### config.mk
export PLATFORM = asap7
export DESIGN_NAME = hazard_forward_ctrl
export DESIGN_NICKNAME = d
export VERILOG_FILES = /design/src/rtl/hazard_forward_ctrl.sv
export SDC_FILE = /design/constraint.sdc
export NUM_CORES = 1
export LEC_CHECK = 0
export BUFFER_PORTS_ARGS = -buffer_cell BUFx4_ASAP7_75t_R
export CORE_MARGIN = 1
export CORE_UTILIZATION = 45
export CORNER = WC
export DETAILED_ROUTE_END_ITERATION = 12
export GPL_ROUTABILITY_DRIVEN = 0
export HOLD_SLACK_MARGIN = 3.0
export PLACE_DENSITY = 0.77
export SLEW_MARGIN = 10
export SYNTH_ARGS = -nofsm -noshare
export SYNTH_HDL_FRONTEND = slang
export SYNTH_SLANG_ARGS = --single-unit
### constraint.sdc
# times in ps, capacitances in fF
create_clock -name clk -period 309 [get_ports clk]
set_clock_uncertainty 10 [all_clocks]
set_input_delay 61.8 -clock clk [delete_from_list [all_inputs] [get_ports clk]]
set_output_delay 61.8 -clock clk [all_outputs]
set_load 3 [all_outputs]
### src/rtl/hazard_forward_ctrl.sv
// Forwarding-select and load-use stall controller for a 5-stage pipeline.
// Optional build macro HAZ_STATS_EN adds saturating stall/forward event counters.
module hazard_forward_ctrl #(
    parameter int AW       = 4,
    parameter int NSRC     = 3,
    parameter int LOAD_LAT = 1,
    parameter int ZERO_REG = 1
) (
    input  logic                 clk,
    input  logic                 rst,
    input  logic                 id_valid,
    input  logic [NSRC*AW-1:0]   id_src_addr,
    input  logic [NSRC-1:0]      id_src_used,
    input  logic                 ex_wen,
    input  logic [AW-1:0]        ex_waddr,
    input  logic                 ex_is_load,
    input  logic                 mem_wen,
    input  logic [AW-1:0]        mem_waddr,
    input  logic                 flush,
    output logic                 stall_id,
    output logic                 bubble_ex,
    output logic [NSRC*2-1:0]    fwd_sel_ex,
    output logic                 busy
`ifdef HAZ_STATS_EN
    ,
    output logic [15:0]          stall_cnt,
    output logic [15:0]          fwd_cnt
`endif
);

    typedef enum logic [0:0] {
        ST_IDLE  = 1'b0,
        ST_STALL = 1'b1
    } state_t;

    localparam logic [2:0] CNT_INIT = 3'(LOAD_LAT - 1);
    localparam bit         MULTI    = (LOAD_LAT > 1);

    localparam logic [1:0] SEL_RF  = 2'b00;
    localparam logic [1:0] SEL_MEM = 2'b01;
    localparam logic [1:0] SEL_EX  = 2'b10;

    logic [NSRC-1:0]   m_ex;
    logic [NSRC-1:0]   m_mem;
    logic [NSRC*2-1:0] sel_calc;
    logic              hz;

    state_t            state_q, state_d;
    logic [2:0]        cnt_q, cnt_d;
    logic [NSRC*2-1:0] fwd_sel_ex_q, fwd_sel_ex_d;
    logic              stall_c;
    logic              bubble_c;

    // Per-operand producer matching; the youngest producer (EX) has priority.
    generate
        for (genvar gi = 0; gi < NSRC; gi++) begin : g_op
            logic [AW-1:0] src;
            logic          src_zero;
            logic          rd_ok;

            assign src      = id_src_addr[gi*AW +: AW];
            assign src_zero = (ZERO_REG != 0) && (src == '0);
            assign rd_ok    = id_valid && id_src_used[gi] && !src_zero;

            assign m_ex[gi]  = rd_ok && ex_wen  && (ex_waddr  == src);
            assign m_mem[gi] = rd_ok && mem_wen && (mem_waddr == src);

            assign sel_calc[gi*2 +: 2] = (m_ex[gi] && !ex_is_load) ? SEL_EX  :
                                         m_mem[gi]                 ? SEL_MEM :
                                                                     SEL_RF;
        end
    endgenerate

    assign hz = |(m_ex & {NSRC{ex_is_load}});

    always_comb begin
        state_d      = state_q;
        cnt_d        = cnt_q;
        fwd_sel_ex_d = '0;
        stall_c      = 1'b0;
        bubble_c     = 1'b0;

        if (flush) begin
            // Squashed consumer: drop any pending stall and send a NOP down.
            state_d  = ST_IDLE;
            cnt_d    = '0;
            bubble_c = 1'b1;
        end else if (state_q == ST_STALL) begin
            stall_c  = 1'b1;
            bubble_c = 1'b1;
            cnt_d    = cnt_q - 3'd1;
            if (cnt_q <= 3'd1) begin
                state_d = ST_IDLE;
                cnt_d   = '0;
            end
        end else if (hz) begin
            stall_c  = 1'b1;
            bubble_c = 1'b1;
            cnt_d    = CNT_INIT;
            state_d  = MULTI ? ST_STALL : ST_IDLE;
        end else begin
            fwd_sel_ex_d = sel_calc;
        end
    end

    always_ff @(posedge clk or posedge rst) begin
        if (rst) begin
            state_q      <= ST_IDLE;
            cnt_q        <= '0;
            fwd_sel_ex_q <= '0;
        end else begin
            state_q      <= state_d;
            cnt_q        <= cnt_d;
            fwd_sel_ex_q <= fwd_sel_ex_d;
        end
    end

    // Held low while reset is asserted so no stall leaks out of a reset.
    assign stall_id   = stall_c  && !rst;
    assign bubble_ex  = bubble_c && !rst;
    assign fwd_sel_ex = fwd_sel_ex_q;
    assign busy       = (state_q == ST_STALL);

`ifdef HAZ_STATS_EN
    logic [15:0] stall_cnt_q, stall_cnt_d;
    logic [15:0] fwd_cnt_q, fwd_cnt_d;

    always_comb begin
        stall_cnt_d = stall_cnt_q;
        fwd_cnt_d   = fwd_cnt_q;
        if (stall_c && (stall_cnt_q != 16'hFFFF)) begin
            stall_cnt_d = stall_cnt_q + 16'd1;
        end
        if ((fwd_sel_ex_q != '0) && (fwd_cnt_q != 16'hFFFF)) begin
            fwd_cnt_d = fwd_cnt_q + 16'd1;
        end
    end

    always_ff @(posedge clk or posedge rst) begin
        if (rst) begin
            stall_cnt_q <= '0;
            fwd_cnt_q   <= '0;
        end else begin
            stall_cnt_q <= stall_cnt_d;
            fwd_cnt_q   <= fwd_cnt_d;
        end
    end

    assign stall_cnt = stall_cnt_q;
    assign fwd_cnt   = fwd_cnt_q;
`endif

endmodule
==> results.toml, run 1 <==
[outcome]
status = "finished with violations"
violations = "negative setup slack"

[synthesis]
netlist.area_leader.share = 0.2778
netlist_instances = 98
ys_seq_elements = 10
syn_area_um2 = 13.65
yosysTopAreaCell = "DFFASRHQNx1"
synth_area_leaders = "DFFASRHQNx1, XNOR2x2, AND3x1"
avgSynthCellArea_um2 = 0.1393
synth_cell_types = 29
yosysWarnings = 1
seq_area_frac_synth = 0.2778
synth-main-ff-cell = "DFFASRHQNx1"
async_flop_share = 1.000

[clocking]
cts_made_buffers = 3
clock_sinks = 10
cts.clk_slew.worst_paths_ps = 25
clkLatencyLatePin_ps = 55
cts_htree_levels = 1
root_buffer = "BUFx2"
cts_tree = "built"
cts_hold_buffers = 0
clk_path_buf_depth = 2

[worst_setup_path]
timing_worst_setup_path_type = "in2out"
critPathMaxFanout = 3
arrival_ps = 326
required_ps = 237
start_kind = "input pin"
end_kind = "output port"

[routing]
wl_m3_um = 209
drt_first_pass_iters = 2
drt-m2-wl_um = 116
first_iter_violations = 30
vias_per_cell = 5.568
vias = 1264
ant_nets = 0
wl_per_cell_um = 1.621
wl_m4_um = 30
drc = 0
drt-total-wl_um = 368

[sta]
slew_violations = 0
worstMarginPinSlew_ps = 120.2
min_period_ps = 397.8
timing.final.ws_setup_ps = -88.75
holdWs_ps = 37.77
fin_crit_sh = 1.287
setup_viol = 10
hold_viol = 0
max_freq_mhz = 2514
relSlewSlack = 0.6244
rsz0062_at_grt = "true"

[power]
power_density_nw_per_um2 = 3025
seqPwrFrac = 0.225
switching_power_w = 0.00002215
switching_share = 0.3060
clockPowerShare = 0.223
internal_power_w = 0.00004990
ir_drop_mv = 2.298
power_frac_comb = 0.552
finalPower_w = 0.00007237
power.leakage_nw = 321.7

[place]
pre_cts_ws_ps = -115.5
io_buffers = 38
placed_area_um2 = 21.21
dp_hpwl_um = 300.7

[flow_run]
maxCapViolations = 0

[finish]
final_common_cell = "BUFx2"
nFillCells = 131
nets = 219
seq_area_um2 = 3.791
post-route-util = 0.8124
final_cell_mix = "BUFx2, BUFx4, XNOR2x2"
drive_above_1_share = 0.6738
fin_area_um2 = 23.93
area_growth_syn_to_layout_pct = 75.32
n_antenna_cell = 0
multi_input_area_um2 = 9.346

[floorplan]
core_um2 = 29.45
ios = 39
rows = 20
start_util = 0.4634
die_area_um2 = 56.34
dieWidth_um = 7.506
die_y_um = 7.506

[global_route]
grt_start_max_net_pins = 11
grt_use_total = 0.08326
grt_pass1_vias = 1329
grt_first_pass_wirelength_um = 610
overflow = 0

[min_path]
hold_path_class = "in2async"
[power by group through the flow]
stage | sequential [W] | combinational (W) | clock (W)
6_report | 0.0000163 | 0.0000399 | 0.0000162
5_1_grt | 0.0000163 | 0.0000413 | 0.0000174
4_1_cts | 0.0000163 | 0.0000376 | 0.0000164
3_5_place_dp | 0.0000167 | 0.0000344 | 0
3_3_place_gp | 0.0000167 | 0.0000338 | 0
2_1_floorplan | 0.0000167 | 0.0000173 | 0
[Yosys cell counts (2+ instances only)]
cell and number:
AND3x2 2, DFFASRHQNx1 10, NAND2x1 2, XOR2x2 6, AND5x1 2, XNOR2x2 18
AND3x1 15, AND2x2 3, OA211x2 4, INVx1 12, AND4x1 2, AO21x1 2
NAND2x2 2, OR4x1 3
[registers in the layout, indices dropped and copies added (netlist names)]
register    cells
busy            1
cnt_q           3
fwd_sel_ex      6
[kinds of logic (layout without fill, tap and decap cells)]
| logic type | after synthesis | in the layout | synth area share |
|---|---|---|---|
| buf+inv | 15 | 95 | 0.05983 |
| xor+xnor | 24 | 24 | 0.2821 |
| flops | 10 | 10 | 0.2778 |
| simple gates | 36 | 36 | 0.2618 |
| compound gates | 12 | 12 | 0.1154 |
| other cells | 1 | 10 | 0.003205 |
[layout make-up]
| type | instances | area share |
|---|---|---|
| Clock buffer | 3 | 0.009141 |
| Inverter | 14 | 0.02803 |
| Multi-Input combinational cell | 72 | 0.3906 |
| Sequential cell | 10 | 0.1584 |
| Tap cell | 40 | 0.04875 |
| Tie cell | 10 | 0.01828 |
| Timing Repair Buffer | 78 | 0.3467 |
[worst max-delay path: stages]
cell,delay (ps)
BUFx6f,21
OR4x1,67
AND5x2,45
NAND2x2,20
AO31x2,40
AOI211x1,27
BUFx5,43
[final timing paths]
check,from,end,slack [ps],depth (start not counted)
setup / recovery,id_src_addr[8],stall_id,-89,7
hold / removal,rst,cnt_q[2],38,2
setup reg to reg,busy,cnt_q[1],-8,6
hold reg to reg,cnt_q[2],cnt_q[2],89,2
max in group asynchronous,rst,fwd_sel_ex[0],219,2
min in group clk,mem_wen,fwd_sel_ex[2],54,3
[stage by stage]
| stage | TNS (ps) | cells |
|---|---|---|
| floorplan | -202.3 | 107 |
| global placement | -810.7 | 214 |
| detailed placement | -839.9 | 214 |
| CTS | -299.6 | 223 |
| global route | -377.1 | 227 |
| finish | -345.9 | 227 |
[repair_timing]
item / 4_1_cts / 5_1_grt
resized for setup: 37 / 8
setup endpoints to repair: 10 / 9
gates cloned: 0 / 0
setup buffers: 6 / 4
pin swaps: 15 / 9
[per-layer routing]
layer	global-route usage	vias to the layer above	part of all wire
M2	0.1474	665	0.32
M6	0	0	0
M7	0	-	0
M1	-	507	-
M4	0.02175	16	0.082
M3	0.1978	76	0.57
M5	0.03185	0	0.033
Note: power is estimated with default switching activity, not from simulation.
==> run 2: changes to the inputs <==
--- a/config.mk
+++ b/config.mk
@@ -12,7 +12,7 @@
 export DETAILED_ROUTE_END_ITERATION = 12
 export GPL_ROUTABILITY_DRIVEN = 0
 export HOLD_SLACK_MARGIN = 3.0
-export PLACE_DENSITY = 0.77
+export PLACE_DENSITY = 0.8
 export SLEW_MARGIN = 10
 export SYNTH_ARGS = -nofsm -noshare
 export SYNTH_HDL_FRONTEND = slang
==> constraint.sdc (replaced) <==
# times in ps, capacitances in fF
create_clock -name clk -period 400 [get_ports clk]
set_clock_uncertainty 10 [all_clocks]
set_input_delay 80 -clock clk [delete_from_list [all_inputs] [get_ports clk]]
set_output_delay 80 -clock clk [all_outputs]
set_load 3 [all_outputs]
==> results.toml, run 2 (synthesis gave the netlist of run 1 again) <==
[outcome]
status = "finished with violations"
violations = "negative setup slack"

[clocking]
cts_hold_buffers = 0
root_buffer = "BUFx2"
cts_htree_levels = 1
cts.clk_slew.worst_paths_ps = 24
cts_made_buffers = 3
clock_sinks = 10
clk_path_buf_depth = 2
clkLatencyLatePin_ps = 55
cts_tree = "built"

[finish]
final_common_cell = "BUFx2"
n_antenna_cell = 0
final_cell_mix = "BUFx2, BUFx4, XNOR2x2"
nFillCells = 141
drive_above_1_share = 0.6325
area_growth_syn_to_layout_pct = 61.00
fin_cells = 206
largest_reg_flops = 6
nets = 198

[routing]
vias_per_cell = 5.359
wl_per_cell_um = 1.510
drt-total-wl_um = 311
ant_nets = 0
vias = 1104
first_iter_violations = 26
drt_first_pass_iters = 4
drc = 0

[floorplan]
start_util = 0.4634
core_um2 = 29.45
dieWidth_um = 7.506
ios = 39
die_y_um = 7.506
rows = 20
die_area_um2 = 56.34

[flow_run]
maxCapViolations = 0

[sta]
fin_crit_sh = 1.102
worstMarginPinSlew_ps = 117.4
relSlewSlack = 0.6331
slew_violations = 0
hold_viol = 0
holdWs_ps = 54.70
rsz0062_at_grt = "true"
min_period_ps = 440.7
setup_viol = 2
timing.final.ws_setup_ps = -40.73
max_freq_mhz = 2269

[worst_setup_path]
ff2ff_path_depth = 5
start_kind = "input pin"
critPathMaxFanout = 3
r2r_slack_ps = 51
timing_worst_setup_path_type = "in2out"
r2r_end = "cnt_q[1]"
cpLargestDelayFamily = "simple AND/OR/NAND/NOR gates"
regToRegStartpoint = "busy"
cp_num_buf_inv = 2
crit_path_cell_trace = "BUFx4f > OR4x1 > AND5x2 > NAND2x2 > AO31x2 > AOI211x1 > BUFx5"
end_kind = "output port"
required_ps = 310
crit_start = "id_src_addr[9]"
arrival_ps = 351
max_stage_delay_ps = 69
slowest_stage = "OR4x1"

[global_route]
grt_first_pass_wirelength_um = 563
overflow = 0
grt_pass1_vias = 1230
grt_use_total = 0.07608
grt_start_max_net_pins = 11

[power]
finalPower_w = 0.00005311
power_density_nw_per_um2 = 2417
ir_drop_mv = 1.861
power.leakage_nw = 276.0

[place]
place_inst = 202
io_buffers = 38
dp_hpwl_um = 276.3
pre_cts_ws_ps = -64.34

[min_path]
hold_path_class = "in2reg"
whs_path_depth = 3
hold_end = "fwd_sel_ex[3]"
holdCritStartpoint = "ex_is_load"
[run 2: worst max path at each step]
stage	slack [ps]	cells past startpoint	end
4_1_cts	-42	7	stall_id
3_5_place_dp	-64	7	stall_id
6_report	-41	7	stall_id
3_3_place_gp	-60	7	stall_id
5_1_grt	-52	7	stall_id
2_1_floorplan	0.6	5	stall_id
[run 2: area by class of cell]
cell class,count,area (um2),share of cell area
tap,40,1.166,0.05309
tie,10,0.4374,0.01991
clock buffer,3,0.2187,0.009954
multi-input combinational,72,9.346,0.4253
inverter,14,0.6707,0.03052
sequential,10,3.791,0.1725
timing repair buffer,57,6.342,0.2887
[run 2: timing repair]
| item | CTS | global route |
|---|---|---|
| gates cloned | 0 | 0 |
| gates resized for setup | 33 | 1 |
| pin swaps | 13 | 1 |
| setup buffers | 0 | 1 |
| endpoints found under the setup margin | 2 | 2 |
[run 2: per-stage QoR]
step                utilization  setup TNS [ps]  cell area [um2]
global placement         0.6876          -183.0            20.25
detailed placement       0.6876          -221.0            20.25
finish                   0.7460          -59.52            21.97
CTS                      0.7396          -61.07            21.78
floorplan                     -               0            14.04
global route             0.7460          -82.15            21.97
[run 2: per-layer routing]
layer | up-vias | global-route usage | wire length [um] | part of all wire
M6 | 0 | 0 | 0 | 0
M1 | 465 | - | - | -
M4 | 13 | 0.01813 | 21 | 0.068
M2 | 564 | 0.1443 | 104 | 0.33
M5 | 0 | 0.03407 | 15 | 0.048
M7 | - | 0 | 0 | 0
M3 | 62 | 0.1705 | 170 | 0.55
[run 2: worst reg2reg max path, stage delays in order, from the launching register on]
cell and delay [ps]:
DFFASRHQNx1 122, INVx4 27, OA211x2 69, AO21x1 35, AND2x2 29, AO221x2 52
[run 2: report_power, final]
part / total, W / internal [W] / leakage [nW] / switching (W)
sequential: 0.0000126 / 0.0000126 / 17.9 / 0.0000000130
combinational: 0.0000281 / 0.0000181 / 255 / 0.00000981
clock: 0.0000124 / 0.00000597 / 2.83 / 0.00000639
==> run 3: changes to the inputs <==
--- a/config.mk
+++ b/config.mk
@@ -9,6 +9,7 @@
 export CORE_MARGIN = 1
 export CORE_UTILIZATION = 45
 export CORNER = WC
+export CTS_BUF_LIST = BUFx16f_ASAP7_75t_R
 export DETAILED_ROUTE_END_ITERATION = 12
 export GPL_ROUTABILITY_DRIVEN = 0
 export HOLD_SLACK_MARGIN = 3.0
==> results.toml, run 3 (synthesis gave the netlist of run 1 again) <==
[sta]
slew_violations = 0
setup_viol = 2
fin_crit_sh = 1.103
min_period_ps = 441.3
rsz0062_at_grt = "true"
timing.final.ws_setup_ps = -41.30
relSlewSlack = 0.6295
max_freq_mhz = 2266
hold_viol = 0
worstMarginPinSlew_ps = 118.5
fin_tns_setup_ps = -60.19

[floorplan]
core_um2 = 29.45
rows = 20
die_area_um2 = 56.34
ios = 39
die_y_um = 7.506
start_util = 0.4634
dieWidth_um = 7.506

[routing]
vias_per_cell = 5.534
vias = 1140
wl_m4_um = 23
drt-total-wl_um = 320
first_iter_violations = 28
drt-m2-wl_um = 105
drt_first_pass_iters = 4
wl_m3_um = 174
wl_per_cell_um = 1.553
ant_nets = 0
drc = 0

[clocking]
cts_hold_buffers = 0
clk_path_buf_depth = 2
cts_htree_levels = 1
cts.clk_slew.worst_paths_ps = 11
root_buffer = "BUFx16f"
clock_sinks = 10
cts_tree = "built"
clkLatencyLatePin_ps = 48
cts_made_buffers = 3

[power]
power_density_nw_per_um2 = 4024
internal_power_w = 0.00007112
switching_share = 0.2189
ir_drop_mv = 4.860
power_frac_comb = 0.308
power.leakage_nw = 294.4
clockPowerShare = 0.552
seqPwrFrac = 0.139
switching_power_w = 0.00002001

[global_route]
grt_start_max_net_pins = 11
grt_pass1_vias = 1240
grt_first_pass_wirelength_um = 567
overflow = 0
grt_use_total = 0.07797

[worst_setup_path]
start_kind = "input pin"
crit_path_cell_trace = "BUFx4f > OR4x1 > AND5x2 > NAND2x2 > AO31x2 > AOI211x1 > BUFx5"
timing_worst_setup_path_type = "in2out"
slowest_stage = "OR4x1"
crit_start = "id_src_addr[9]"
r2r_slack_ps = 52
end_kind = "output port"
max_stage_delay_ps = 69
arrival_ps = 351
regToRegStartpoint = "busy"
required_ps = 310
r2r_end = "cnt_q[1]"
ff2ff_path_depth = 5
critPathMaxFanout = 3

[outcome]
status = "finished with violations"
violations = "negative setup slack"

[min_path]
hold_path_class = "in2reg"
holdCritStartpoint = "flush"
whs_path_depth = 3
hold_end = "fwd_sel_ex[3]"

[place]
io_buffers = 38
placed_area_um2 = 20.25
dp_hpwl_um = 276.3
pre_cts_ws_ps = -64.34

[finish]
seq_area_um2 = 3.791
nFillCells = 138
multi_input_area_um2 = 9.346
largest_reg_flops = 6
area_growth_syn_to_layout_pct = 66.45
drive_above_1_share = 0.6325
nets = 198
final_common_cell = "BUFx4"
n_antenna_cell = 0
fin_area_um2 = 22.72
final_cell_mix = "BUFx4, BUFx2, XNOR2x2"

[flow_run]
maxCapViolations = 0
## run 3: cell count changes in the layout (fill, tap and decap cells not counted)
cell,before,now
BUFx2,22,19
BUFx16f,0,3
## run 3: layout make-up
class,count,share of cell area
clock buffer,3,0.04236
inverter,14,0.02953
multi-input combinational,72,0.4114
sequential,10,0.1669
tap,40,0.05135
tie,10,0.01926
timing repair buffer,57,0.2792
## run 3: worst max path at each step
stage                to  slack, ps  depth (start not counted)
3_3_place_gp   stall_id        -60                          7
2_1_floorplan  stall_id        0.6                          5
6_report       stall_id        -41                          7
4_1_cts        stall_id        -42                          7
3_5_place_dp   stall_id        -64                          7
5_1_grt        stall_id        -51                          7
## run 3: what timing repair did
action                     in CTS  in global routing
setup buffers                   0                  1
gates resized for setup        33                  1
setup endpoints to repair       2                  2
hold endpoints to repair        0                  0
pin swaps                      13                  1
## run 3: power by group through the flow
stage          clock network [W]   logic, W  registers, W
6_report               0.0000505  0.0000282     0.0000127
5_1_grt                0.0000521  0.0000292     0.0000127
4_1_cts                0.0000509  0.0000276     0.0000127
3_5_place_dp                   0  0.0000253     0.0000129
3_3_place_gp                   0  0.0000248     0.0000129
2_1_floorplan                  0  0.0000133     0.0000129
## run 3: worst max-delay path, delay by kind of cell
| kind | cells | cell delay [ps] |
|---|---|---|
| compound gates | 2 | 68 |
| buf+inv | 2 | 70 |
| simple gates | 3 | 132 |
## run 3: routing by layer
metal  track usage  part of all wire  vias to the layer above
M7               0                 0                        -
M6               0                 0                        0
M5         0.04296             0.053                        0
M4         0.01813             0.072                       16
M3          0.1727              0.54                       70
M2          0.1436              0.33                      589
M1               -                 -                      465
## run 3: per-stage QoR
stage	instances	power (W)	hold slack [ps]	util
6_report	206	0.00009142	66.09	0.7713
5_1_grt	206	0.00009402	66.20	0.7713
4_1_cts	205	0.00009125	65.61	0.7649
3_5_place_dp	202	0.00003820	89.61	0.6876
3_3_place_gp	202	0.00003775	86.33	0.6876
2_1_floorplan	107	0.00002625	74.64	-
